**src/rtl/mem_io_responder.sv**
```systemverilog
// Data-memory responder for the EXE stage: 240 B RAM plus memory-mapped pixel, text,
// number display, RNG and controller registers at 0xF0-0xFF.
module mem_io_responder #(
  parameter int         CHARS     = 10,
  parameter logic [7:0] LFSR_SEED = 8'hA5
) (
  input  logic               clk,
  input  logic               rst,
  input  logic               clk_en,
  input  logic               mem_req,
  input  logic               mem_we,
  input  logic [7:0]         mem_addr,
  input  logic [7:0]         mem_wdata,
  output logic [7:0]         mem_rdata,
  input  logic [7:0]         ctrl_in,
  input  logic               pix_in,
  output logic [4:0]         pix_x,
  output logic [4:0]         pix_y,
  output logic               pix_draw,
  output logic               pix_clear,
  output logic               scr_swap,
  output logic               scr_clear,
  output logic [CHARS*5-1:0] char_disp,
  output logic               char_ovf,
  output logic [7:0]         num_value,
  output logic               num_valid,
  output logic               num_signed
);
  localparam int FW = $clog2(CHARS + 1);

  logic       acc, acc_wr, acc_rd, is_io;
  logic [3:0] io_sel;
  logic       io_wr;

  assign acc    = clk_en & mem_req;
  assign acc_wr = acc & mem_we;
  assign acc_rd = acc & ~mem_we;
  assign is_io  = (mem_addr[7:4] == 4'hF);
  assign io_sel = mem_addr[3:0];
  assign io_wr  = acc_wr & is_io;

  // RAM contents are intentionally not reset
  logic [7:0] ram [0:239];
  always_ff @(posedge clk)
    if (acc_wr && !is_io) ram[mem_addr] <= mem_wdata;

  logic [7:0] lfsr;
  logic [7:0] ctrl_s1, ctrl_s2;
  logic [7:0] rd_mux;

  always_comb begin
    rd_mux = 8'h00;
    if (!is_io) rd_mux = ram[mem_addr];
    else begin
      case (io_sel)
        4'h4:    rd_mux = {7'b0, pix_in};
        4'hE:    rd_mux = lfsr;
        4'hF:    rd_mux = ctrl_s2;
        default: rd_mux = 8'h00;
      endcase
    end
  end

  always_ff @(posedge clk or posedge rst)
    if (rst)         mem_rdata <= 8'h00;
    else if (acc_rd) mem_rdata <= rd_mux;

  // Controller synchroniser runs every clk, independent of clk_en
  always_ff @(posedge clk or posedge rst)
    if (rst) begin
      ctrl_s1 <= 8'h00;
      ctrl_s2 <= 8'h00;
    end else begin
      ctrl_s1 <= ctrl_in;
      ctrl_s2 <= ctrl_s1;
    end

  always_ff @(posedge clk or posedge rst)
    if (rst)         lfsr <= LFSR_SEED;
    else if (clk_en) lfsr <= {lfsr[6:0], lfsr[7] ^ lfsr[5] ^ lfsr[4] ^ lfsr[3]};

  // Strobes reload every clk so they can never be stretched by a stalled clk_en
  always_ff @(posedge clk or posedge rst)
    if (rst) begin
      pix_draw  <= 1'b0;
      pix_clear <= 1'b0;
      scr_swap  <= 1'b0;
      scr_clear <= 1'b0;
    end else begin
      pix_draw  <= io_wr && io_sel == 4'h2;
      pix_clear <= io_wr && io_sel == 4'h3;
      scr_swap  <= io_wr && io_sel == 4'h5;
      scr_clear <= io_wr && io_sel == 4'h6;
    end

  always_ff @(posedge clk or posedge rst)
    if (rst) begin
      pix_x      <= 5'd0;
      pix_y      <= 5'd0;
      num_value  <= 8'h00;
      num_valid  <= 1'b0;
      num_signed <= 1'b0;
    end else if (io_wr) begin
      case (io_sel)
        4'h0: pix_x <= mem_wdata[4:0];
        4'h1: pix_y <= mem_wdata[4:0];
        4'hA: begin
          num_value <= mem_wdata;
          num_valid <= 1'b1;
        end
        4'hB: num_valid  <= 1'b0;
        4'hC: num_signed <= 1'b1;
        4'hD: num_signed <= 1'b0;
        default: ;
      endcase
    end

  logic [CHARS-1:0][4:0] stage, disp_q;
  logic [FW-1:0]         fill;
  logic                  wr_char, show_char, clr_char, full;

  assign wr_char   = io_wr && io_sel == 4'h7;
  assign show_char = io_wr && io_sel == 4'h8;
  assign clr_char  = io_wr && io_sel == 4'h9;
  assign full      = (fill == FW'(CHARS));
  assign char_disp = disp_q;

  always_ff @(posedge clk or posedge rst)
    if (rst) begin
      stage    <= '0;
      fill     <= '0;
      char_ovf <= 1'b0;
      disp_q   <= '0;
    end else begin
      if (clr_char) begin
        stage    <= '0;
        fill     <= '0;
        char_ovf <= 1'b0;
      end else if (wr_char) begin
        if (full) char_ovf <= 1'b1;
        else begin
          for (int i = 0; i < CHARS; i++)
            if (fill == FW'(i)) stage[i] <= mem_wdata[4:0];
          fill <= fill + 1'b1;
        end
      end
      if (show_char) disp_q <= stage;
    end
endmodule

```
**config.mk**
```make
export PLATFORM = asap7
export DESIGN_NAME = mem_io_responder
export DESIGN_NICKNAME = d
export VERILOG_FILES = /design/src/rtl/mem_io_responder.sv
export SDC_FILE = /design/constraint.sdc
export NUM_CORES = 2
export LEC_CHECK = 0
export CORE_AREA = 1 1 57.3 57.5
export CORNER = TC
export DETAILED_ROUTE_END_ITERATION = 7
export DIE_AREA = 0 0 58.3 58.5
export DONT_BUFFER_PORTS = 1
export PLACE_DENSITY = 0.62
export SYNTH_ARGS = -nofsm -noshare
export SYNTH_HDL_FRONTEND = slang
export SYNTH_SLANG_ARGS = --single-unit
```
**constraint.sdc**
```tcl
# times in ps, capacitances in fF
create_clock -name clk -period 840 [get_ports clk]
set_input_delay 126 -clock clk [delete_from_list [all_inputs] [get_ports clk]]
set_output_delay 126 -clock clk [all_outputs]
set_load 5 [all_outputs]
```
**asap7_excerpts/config.mk**
```make
# Some lines of asap7/config.mk
# The design's config.mk overrides what is set with ?=.
export DONT_USE_CELLS          = *x1p*_ASAP7* *xp*_ASAP7*
export DONT_USE_CELLS          += SDF* ICG*
export IO_PLACER_H             ?= M4
export IO_PLACER_V             ?= M5
export PLACE_DENSITY ?= 0.60
export MIN_ROUTING_LAYER       ?= M2
export MIN_CLK_ROUTING_LAYER   ?= M4
export MAX_ROUTING_LAYER       ?= M7
```
**asap7_excerpts/tech.lef**
```lef
# Some lines of asap7/lef/asap7_tech_1x_201209.lef
LAYER M2
  TYPE ROUTING ;
  DIRECTION HORIZONTAL ;
  WIDTH 0.018 ;
  PITCH 0.045 0.036 ;
END M2
LAYER M3
  TYPE ROUTING ;
  DIRECTION VERTICAL ;
  PITCH 0.036 ;
  WIDTH 0.018 ;
END M3
LAYER M4
  TYPE ROUTING ;
  DIRECTION HORIZONTAL ;
  PITCH 0.048 ;
  WIDTH 0.024 ;
END M4
LAYER M5
  TYPE ROUTING ;
  DIRECTION VERTICAL ;
  PITCH 0.048 ;
  WIDTH 0.024 ;
END M5
LAYER M6
  TYPE ROUTING ;
  DIRECTION HORIZONTAL ;
  PITCH 0.064 ;
  WIDTH 0.032 ;
END M6
LAYER M7
  TYPE ROUTING ;
  DIRECTION VERTICAL ;
  PITCH 0.064 ;
  WIDTH 0.032 ;
  TYPE ROUTING ;
  DIRECTION VERTICAL ;
END M7
# Some lines of asap7/lef/asap7sc7p5t_28_R_1x_220121a.lef
SITE asap7sc7p5t
  CLASS CORE ;
  SIZE 0.054 BY 0.270 ;
END asap7sc7p5t
```
**asap7_excerpts/setRC.tcl**
```tcl
# Some lines of asap7/setRC.tcl
# kohm/um and fF/um, for estimates until the routed wires are extracted.
set_layer_rc -layer M2 -resistance 4.62311E-02 -capacitance 1.84542E-01
set_layer_rc -layer M3 -resistance 3.63251E-02 -capacitance 1.53955E-01
set_layer_rc -layer M4 -resistance 2.03083E-02 -capacitance 1.89434E-01
set_layer_rc -layer M5 -resistance 1.93005E-02 -capacitance 1.71593E-01
set_layer_rc -layer M6 -resistance 1.18619E-02 -capacitance 1.76146E-01
set_layer_rc -layer M7 -resistance 1.25311E-02 -capacitance 1.47030E-01
set_wire_rc -signal -resistance 3.23151E-02 -capacitance 1.73323E-01
set_wire_rc -clock -resistance 5.13971E-02 -capacitance 1.44549E-01
```
**asap7_excerpts/cells.lib**
```liberty
/* An excerpt, not the whole library; the values are those that the flow read. It holds, for a
   selection of cell families, the type with the most total area after synthesis. It also covers
   part of the worst setup path after synthesis. Delay tables are given for some arcs of that path.
   Where several tables fit an arc's edges, the slowest sets its delay; tables that set no delay on
   this path are left out. Further tables are examples, with their first few index points only. All
   files have the units and conditions of the first. Other cells, attributes and tables are omitted.
   */
/* asap7/lib/NLDM/asap7sc7p5t_AO_RVT_TT_nldm_211120.lib.gz */
library (asap7sc7p5t_AO_RVT_TT_nldm_211120) {
  delay_model : table_lookup;
  capacitive_load_unit (1,ff);
  leakage_power_unit : "1pW";
  time_unit : "1ps";
  voltage_unit : "1V";
  nom_temperature : 25;
  nom_voltage : 0.7;
  operating_conditions (PVT_0P7V_25C) {
    process : 1;
    temperature : 25;
    voltage : 0.7;
  }
  cell (AO21x1_ASAP7_75t_R) {
    area : 0.08748;
    leakage_power () {
      value : 121.333;
    }
    pin (Y) {
      direction : output;
      function : "(A1 * A2) + (B)";
    }
    pin (A1) {
      direction : input;
      capacitance : 0.556025;
    }
    pin (A2) {
      direction : input;
      capacitance : 0.57002;
    }
    pin (B) {
      direction : input;
      capacitance : 0.570737;
    }
  }
}
/* asap7/lib/NLDM/asap7sc7p5t_INVBUF_RVT_TT_nldm_220122.lib.gz */
library (asap7sc7p5t_INVBUF_RVT_TT_nldm_211120) {
  lu_table_template (delay_template_7x7_x1) {
    variable_1 : input_net_transition;
    variable_2 : total_output_net_capacitance;
  }
  cell (BUFx2_ASAP7_75t_R) {
    area : 0.0729;
    pin (Y) {
      direction : output;
      function : "A";
      timing () {
        related_pin : "A";
        timing_sense : positive_unate;
        timing_type : combinational;
        cell_fall (delay_template_7x7_x1) {
          index_1 ("5, 10, 20, 40, 80, 160, 320");
          index_2 ("1.44, 2.88, 5.76, 11.52, 23.04, 46.08, 92.16");
          values ( \
            "18.469, 21.5177, 26.7805, 36.4587, 55.2937, 92.8053, 167.651", \
            "20.1543, 23.2247, 28.4881, 38.1668, 57.0363, 94.5265, 169.396", \
            "23.8343, 26.8191, 32.0155, 41.7962, 60.6564, 98.2173, 173.081", \
            "30.2713, 33.4216, 38.7057, 48.4234, 67.1997, 104.667, 179.54", \
            "39.1506, 42.5447, 48.1008, 57.9234, 76.8625, 114.324, 189.127", \
            "51.4428, 55.2048, 61.1634, 71.2342, 90.1515, 127.804, 202.553", \
            "67.8243, 72.1925, 78.8022, 89.4095, 108.375, 145.638, 220.33" \
          );
        }
      }
    }
    pin (A) {
      direction : input;
      capacitance : 0.534279;
    }
  }
}
/* asap7/lib/NLDM/asap7sc7p5t_OA_RVT_TT_nldm_211120.lib.gz */
library (asap7sc7p5t_OA_RVT_TT_nldm_211120) {
  lu_table_template (delay_template_7x7_x1) {
    variable_1 : input_net_transition;
    variable_2 : total_output_net_capacitance;
  }
  cell (OA21x2_ASAP7_75t_R) {
    area : 0.10206;
    leakage_power () {
      value : 177.822;
    }
    pin (Y) {
      direction : output;
      function : "(A1 * B) + (A2 * B)";
      timing () {
        related_pin : "B";
        timing_sense : positive_unate;
        timing_type : combinational;
        when : "(A1 * !A2)";
        cell_rise (delay_template_7x7_x1) {
          index_1 ("5, 10, 20, 40, 80, 160, 320");
          index_2 ("1.44, 2.88, 5.76, 11.52, 23.04, 46.08, 92.16");
          values ( \
            "21.7928, 25.4705, 31.8497, 43.6419, 66.6094, 112.272, 203.448", \
            "22.9436, 26.6196, 33.0126, 44.8115, 67.7867, 113.45, 204.626", \
            "25.2324, 28.9025, 35.2839, 47.0827, 70.0692, 115.737, 206.917", \
            "29.2952, 33.0099, 39.4472, 51.2875, 74.2873, 119.955, 211.137", \
            "35.3927, 39.2085, 45.718, 57.6294, 80.7269, 126.425, 217.599", \
            "43.9124, 47.909, 54.5765, 66.5786, 89.7647, 135.739, 226.766", \
            "55.1543, 59.5648, 66.5564, 78.8002, 101.9, 147.681, 239.123" \
          );
        }
      }
    }
    pin (A1) {
      direction : input;
      capacitance : 0.554684;
    }
    pin (A2) {
      direction : input;
      capacitance : 0.584891;
    }
    pin (B) {
      direction : input;
      capacitance : 0.572654;
    }
  }
}
/* asap7/lib/NLDM/asap7sc7p5t_SEQ_RVT_TT_nldm_220123.lib */
library (asap7sc7p5t_SEQ_RVT_TT_nldm_220123) {
  power_lut_template (passive_power_template_7x1) {
    variable_1 : input_transition_time;
  }
  cell (DFFHQNx1_ASAP7_75t_R) {
    area : 0.2916;
    leakage_power () {
      value : 229.737;
    }
    pin (QN) {
      direction : output;
      function : "IQN";
    }
    pin (CLK) {
      direction : input;
      capacitance : 0.474736;
      internal_power () {
        when : "(!D * !QN)";
        fall_power (passive_power_template_7x1) {
          index_1 ("5, 10");
          values ( \
            "0.573837, 0.570405" \
          );
        }
      }
    }
    pin (D) {
      direction : input;
      capacitance : 0.558822;
    }
    ff (IQN,IQNN) {
      clocked_on : "CLK";
      next_state : "!D";
    }
  }
}
/* asap7/lib/NLDM/asap7sc7p5t_SIMPLE_RVT_TT_nldm_211120.lib.gz */
library (asap7sc7p5t_SIMPLE_RVT_TT_nldm_211120) {
  lu_table_template (delay_template_7x7_x1) {
    variable_1 : input_net_transition;
    variable_2 : total_output_net_capacitance;
  }
  power_lut_template (power_template_7x7_x1) {
    variable_1 : input_transition_time;
    variable_2 : total_output_net_capacitance;
  }
  cell (AND2x2_ASAP7_75t_R) {
    area : 0.08748;
    pin (Y) {
      direction : output;
      function : "(A * B)";
      timing () {
        related_pin : "B";
        timing_sense : positive_unate;
        timing_type : combinational;
        cell_rise (delay_template_7x7_x1) {
          index_1 ("5, 10, 20, 40, 80, 160, 320");
          index_2 ("1.44, 2.88, 5.76, 11.52, 23.04, 46.08, 92.16");
          values ( \
            "19.3874, 22.9997, 29.2926, 41.028, 63.9819, 109.645, 200.823", \
            "21.042, 24.6474, 30.9179, 42.684, 65.5665, 111.298, 202.421", \
            "24.0901, 27.6689, 33.958, 45.7099, 68.6626, 114.338, 205.529", \
            "29.1856, 32.8519, 39.2134, 50.9233, 73.883, 119.549, 210.757", \
            "35.9253, 39.6315, 46.0417, 57.8838, 80.9535, 126.654, 217.862", \
            "44.7857, 48.6958, 55.1477, 66.9493, 90.0904, 136.087, 227.247", \
            "55.5272, 59.9823, 66.7524, 78.5316, 101.355, 147.208, 238.648" \
          );
        }
      }
    }
    pin (A) {
      direction : input;
      capacitance : 0.483326;
    }
    pin (B) {
      direction : input;
      capacitance : 0.526322;
    }
  }
  cell (NAND2x1_ASAP7_75t_R) {
    area : 0.08748;
    leakage_power () {
      value : 91.2355;
    }
    pin (Y) {
      direction : output;
      function : "(!A) + (!B)";
      internal_power () {
        related_pin : "B";
        rise_power (power_template_7x7_x1) {
          index_1 ("5, 10");
          index_2 ("0.72, 1.44, 2.88");
          values ( \
            "0.193895, 0.201608, 0.207855", \
            "0.186267, 0.19231, 0.1993" \
          );
        }
      }
    }
    pin (A) {
      direction : input;
      capacitance : 0.990183;
    }
    pin (B) {
      direction : input;
      capacitance : 0.990331;
    }
  }
}
```
# --- Yosys cells after proc, flatten, opt, wreduce, memory -nomap -nowiden ---
# Memory sizes are Yosys's and may differ from the RTL's.
# Cells that the tools add are included.
classes:
  n_reduce_logical: 42
  div: 0
  n_mux: 25
  bitwise_logic: 8
  eq_ne: 27
  n_shift: 0
  addsub: 1
  magnitude_cmp: 0
  mul: 0
ops:
  columns: ["cell", "count"]
  rows:
  - ["2-to-1 mux 50 bit", 3]
  - ["2-to-1 mux 5 bit", 10]
  - ["equality test 4 bit (second input constant)", 12]
  - ["equality test 4 x 3 -> 1 bit (second input constant)", 8]
  - ["AND reduction 3 bit", 10]
  - ["nonzero test 2 bit", 14]
  - ["case mux 8 bit (3 select lines)", 1]
  - ["equality test 4 x 2 -> 1 bit (second input constant)", 4]
  - ["AND reduction 2 bit", 7]
  - ["2-to-1 mux 4 bit", 3]
  - ["equality test 4 x 1 -> 1 bit (second input constant)", 2]
  - ["logical AND 1 bit", 8]
  - ["logical NOT 4 bit", 2]
  - ["2-to-1 mux 8 bit", 1]
  - ["2-to-1 mux 1 bit", 5]
  - ["adder 4 x 1 -> 4 bit (second input constant)", 1]
  - ["AND 1 bit", 4]
  - ["case mux 1 bit (2 select lines)", 2]
  - ["XOR 1 bit", 3]
  - ["!= test 2 bit (second input constant)", 1]
  - ["logical NOT 1 bit", 1]
  - ["NOT 1 bit", 1]
word_totals:
  output_inout_bits: 83
  mem_bits_ro: 0
  inputBits: 30
  n_memories: 1
  mem_bits_rw: 1920
  wordCells: 139
  register_bits: 161
  latchBits: 0
mem_list:
  columns: ["name", "depth", "width", "rd", "rd_clocked_by_memory_dff", "write_ports", "line", "text"]
  rows:
  - ["ram", 240, 8, 1, 0, 1, "43", "logic [7:0] ram [0:239];"]

# --- Longest topological paths before layout ---
depth:
  ltp_word: 6
  mapped_depth: 12
  ltp_nobuf: 8

# --- Worst setup path before layout ---
# Ideal clock, no wire load.
synth_path:
  path_type: "input to register"
  start: "input port mem_addr[3]"
  end: "memory ram[115][5]"
  setup_slack_ps: 408.9
  n_path_buf: 5
  cell_stages: 10
  required_time_ps: 821.8
  setup_ps: 18.2
  arrival_ps: 412.8
  path_cell_list: "BUFx2 -> BUFx3 -> NOR2x1 -> BUFx2 -> AND2x2 -> BUFx2 -> NAND2x1 -> BUFx2 -> NAND2x1 -> OA21x2"
synth_lines:
  columns: ["element", "line", "text"]
  rows:
  - ["from (decl)", "12", "input logic [7:0] mem_addr,"]
  - ["to (decl)", "43", null]
# No word-level cell before the write port.

# --- Worst setup path in the final report ---
layout_path:
  start: "input port mem_addr[0]"
  end: "memory ram[38][4]"
# No word-level cell before the write port.

# --- Cells and area after synthesis, for the excerpt's cell types ---
synth_cell_usage:
  columns: ["cell_type", "count", "total_area_um2"]
  rows:
  - ["DFFHQNx1", 1920, 559.872]
  - ["NAND2x1", 1938, 169.536]
  - ["OA21x2", 1584, 161.663]
  - ["AO21x1", 1397, 122.210]
  - ["BUFx2", 888, 64.735]
  - ["AND2x2", 99, 8.661]
  - ["other types (28)", 3302, 331.126]
  - ["total", 11128, 1417.803]

# --- Slew, load and delay along the worst setup path after synthesis ---
# Ideal clock, no wire load.
synth_path_start:
  path_type: "input to register"
  port_arrival_ps: 126.0
synth_arcs:
  columns: ["cell_type", "pins", "edges", "input_transition_ps", "load_fF", "cell_delay_ps", "t_out_ps"]
  rows:
  - ["BUFx2", "A -> Y", "fall -> fall", 0.0, 4.36, 22.5, 148.5]
  - ["BUFx3", "A -> Y", "fall -> fall", 19.1, 6.78, 28.8, 177.3]
  - ["NOR2x1", "B -> Y", "fall -> rise", 19.8, 1.64, 16.6, 193.9]
  - ["BUFx2", "A -> Y", "rise -> rise", 21.0, 5.00, 30.2, 224.1]
  - ["AND2x2", "B -> Y", "rise -> rise", 25.8, 7.47, 39.0, 263.1]
  - ["BUFx2", "A -> Y", "rise -> rise", 37.6, 7.42, 39.8, 302.8]
  - ["NAND2x1", "A -> Y", "rise -> fall", 36.4, 6.48, 31.9, 334.7]
  - ["BUFx2", "A -> Y", "fall -> fall", 46.5, 6.66, 41.8, 376.5]
  - ["NAND2x1", "B -> Y", "fall -> rise", 27.4, 0.57, 14.1, 390.6]
  - ["OA21x2", "B -> Y", "rise -> rise", 16.8, 0.56, 22.2, 412.8]
synth_capture:
  arrival_ps: 412.8
  required_time_ps: 821.8
  setup_slack_ps: 408.9

==> reports/qor.csv <==
metric,value,unit
maxCapViolations,0,
postRouteAntennaNets,0,
nets,10693,
drt_first_pass_iters,5,
finalMaxSlewViolations,170,
io_pins,113,
synth_xor_area_frac,0.0003394,
vias_per_cell,8.837,
hp-class,in -> async,
synth_comb_area_leader,compound AO/OA/AOI/OAI gates,
tightestPinTransition,457.0,ps
crit_path_start_kind,input port,
start_util,0.4487,
finalSetupViolations,626,
grt_start_max_net_pins,281,
grt_pass1_wl,52630,um
drtIter0Drc,2946,
grt_pass1_vias,85075,
antenna_cells,0,
synth_seq_cells,2081,
violations,"slew limit, setup timing",
crit_path_max_incr_delay,85,ps
period_minus_slack,910.8,ps
tritoncts,built,
critPathKind,in -> reg,
synth_simple_gate_area_frac,0.1725,
io_buffers,0,
die_w,58.30,um
vias,100586,
stdcell_area,1473,um^2
rsz0062_at_grt,false,
synth_top_area_share,0.3949,
max_slew_margin,-0.4282,
clockBufferDepth,4,
hpwl,21960,um
outcome,finished with violations,
min_period_over_period,1.084,
synthCells,11128,
cts_buffers,116,
die-area,3411,um^2
critPathMaxFanout,108,
critPathCaptureType,register,
fillerInstances,15151,
pre_cts_ws,-162.5,ps
yosysTopAreaCell,DFFHQNx1,
synthAdderAreaFrac,0,
drive_above_1_share,0.3071,
wl_per_cell,3.261,um
cp_num_buf_inv,10,
crit_top_cell,BUFx24,
htree_levels,3,
arrival,1023,ps
power_leakage,1476,nW
synth_seq_area_share,0.4379,
fin_ws,-70.78,ps
async_flop_share,0.07737,
synth_warnings,1,
synth_compound_area_frac,0.3014,
final_hold_viol_count,0,
drcViolationCount,0,
drt_wl_total,37120,um
setup_tns,-16499,ps
track_usage,0.1235,
grt_overflow,0,
dpl_cell_area,1398,um^2
ys_top_cells_by_area,"DFFHQNx1 (39%), NAND2x1 (12%), OA21x2 (11%)",
cpMaxStageDelayCell,BUFx24,
critPathTopFamily,buffers and inverters,
skew,14.22,ps
yosys_most_used_dff,DFFHQNx1,
fmax,1098,MHz
core_area,3160,um^2
gp_congestion,0.5789,
syn_to_final_growth,3.904,%
cts_num_sinks,2081,
syn_area,1418,um^2
utilization,0.4662,
max-vdd-ir-drop,0.002395,V
synth_cell_types,34,
synth.avg_cell_area,0.1274,um^2
worst_ep_required_time,953,ps
total_power,6.307,mW
cts_root_buf,BUFx16f,
rows,208,
insertion_delay,130,ps
clk_pin_slew,16,ps
power-per-cell-area,4282,nW/um^2
die_h,58.50,um
path_cells,"BUFx24, BUFx24, BUFx24, BUFx24, BUFx24, BUFx24, INVx3, AND2x2, AND2x2, BUFx6f, BUFx6f, BUFx3, NAND2x1, OA21x2",
[synth_stat cells (2+ instances only)]
library cell and n:
DFFASRHQNx1 161, OR2x2 15, AO21x1 1397, OR4x1 46, NOR2x1 295, BUFx4f 10
INVx1 1083, AO22x1 4, AND4x1 25, BUFx3 109, AND2x4 2, OR5x1 7
OA211x2 927, OA22x2 3, AO32x1 3, BUFx6f 9, AND2x2 99, OR3x1 23
OA21x2 1584, AOI21x1 48, XNOR2x2 2, NAND2x1 1938, DFFHQNx1 1920, AND3x1 330
OA33x2 182, BUFx2 888, AO221x1 11
[sequential cells by signal, summed over array words and instances, names as in the netlist]
register and flops:
char_disp 50, char_ovf 1, ctrl_s1 8, ctrl_s2 8, fill 4, lfsr 8
mem_rdata 8, num_signed 1, num_valid 1, num_value 8, pix_clear 1, pix_draw 1
pix_x 5, pix_y 5, ram 1920, scr_clear 1, scr_swap 1, stage 50
[cell type report]
class / count / area [um^2] / area share
Clock inverter: 25 / 2.304 / 0.001564
Clock buffer: 186 / 60.96 / 0.04138
Sequential cell: 2081 / 620.9 / 0.4215
Tap cell: 626 / 18.25 / 0.01239
Tie cell: 161 / 7.042 / 0.004780
Timing Repair Buffer: 274 / 43.71 / 0.02967
Inverter: 1085 / 47.65 / 0.03234
Multi-Input combinational cell: 6944 / 672.3 / 0.4564
[layer usage]
layer	up-vias	wire, um	track usage
M7	-	0	0
M5	0	903	0.02010
M1	36467	-	-
M2	57222	14160	0.2971
M6	0	0	0
M4	468	4094	0.03140
M3	6429	17960	0.2529
[power breakdown]
| group | switching, mW | internal, mW |
|---|---|---|
| combinational | 0.319 | 0.271 |
| clock | 1.07 | 1.61 |
| sequential | 0.0428 | 2.99 |
[final timing paths]
kind                            cells after the start  slack (ps)           end         start
worst max-delay path                               14         -71    ram[38][4]   mem_addr[0]
worst min-delay path                                2          25      pix_y[4]           rst
worst max register to register                      8         484  mem_rdata[2]   ram[227][2]
worst min register to register                      1          45    ctrl_s2[5]    ctrl_s1[5]
max in group asynchronous                           4         596  char_disp[3]           rst
min in group clk                                    1          26    ram[85][7]  mem_wdata[7]
[through the flow]
stage | hold WS [ps] | cells
2_1_floorplan | 46.63 | 11288
3_3_place_gp | 47.42 | 11113
3_5_place_dp | 47.48 | 11113
4_1_cts | 0.7039 | 11358
5_1_grt | 6.797 | 11382
6_report | 25.49 | 11382
[placed cells by master, fill, tap and decap left out, types with 49 or more instances in the layout]
cell,n
TIEHIx1,161
AO21x1,1397
DFFHQNx1,1920
OA211x2,927
BUFx3,132
AND3x1,330
DFFASRHQNx1,161
INVx1,1082
BUFx24,153
OA21x2,1584
NOR2x1,295
OA33x2,182
BUFx6f,54
AND2x2,99
NAND2x1,1938
BUFx2,49
[repair_timing]
action                                 CTS  global route
pin swaps                                0             0
setup endpoints to repair                4           475
setup buffers                            0             1
gates resized for setup                  0             3
hold buffers                            32             0
endpoints found under the hold margin   93             0
cloned                                   2            10
[cells by family (layout without fill, tap and decap cells)]
family | count (synthesis) | count (layout)
flip-flops | 2081 | 2081
AO/OA/AOI/OAI | 4161 | 4161
XOR/XNOR | 3 | 3
buffers and inverters | 2102 | 1570
other | 1 | 161
AND/OR/NAND/NOR | 2780 | 2780
Power figures use the tool's default switching activity.
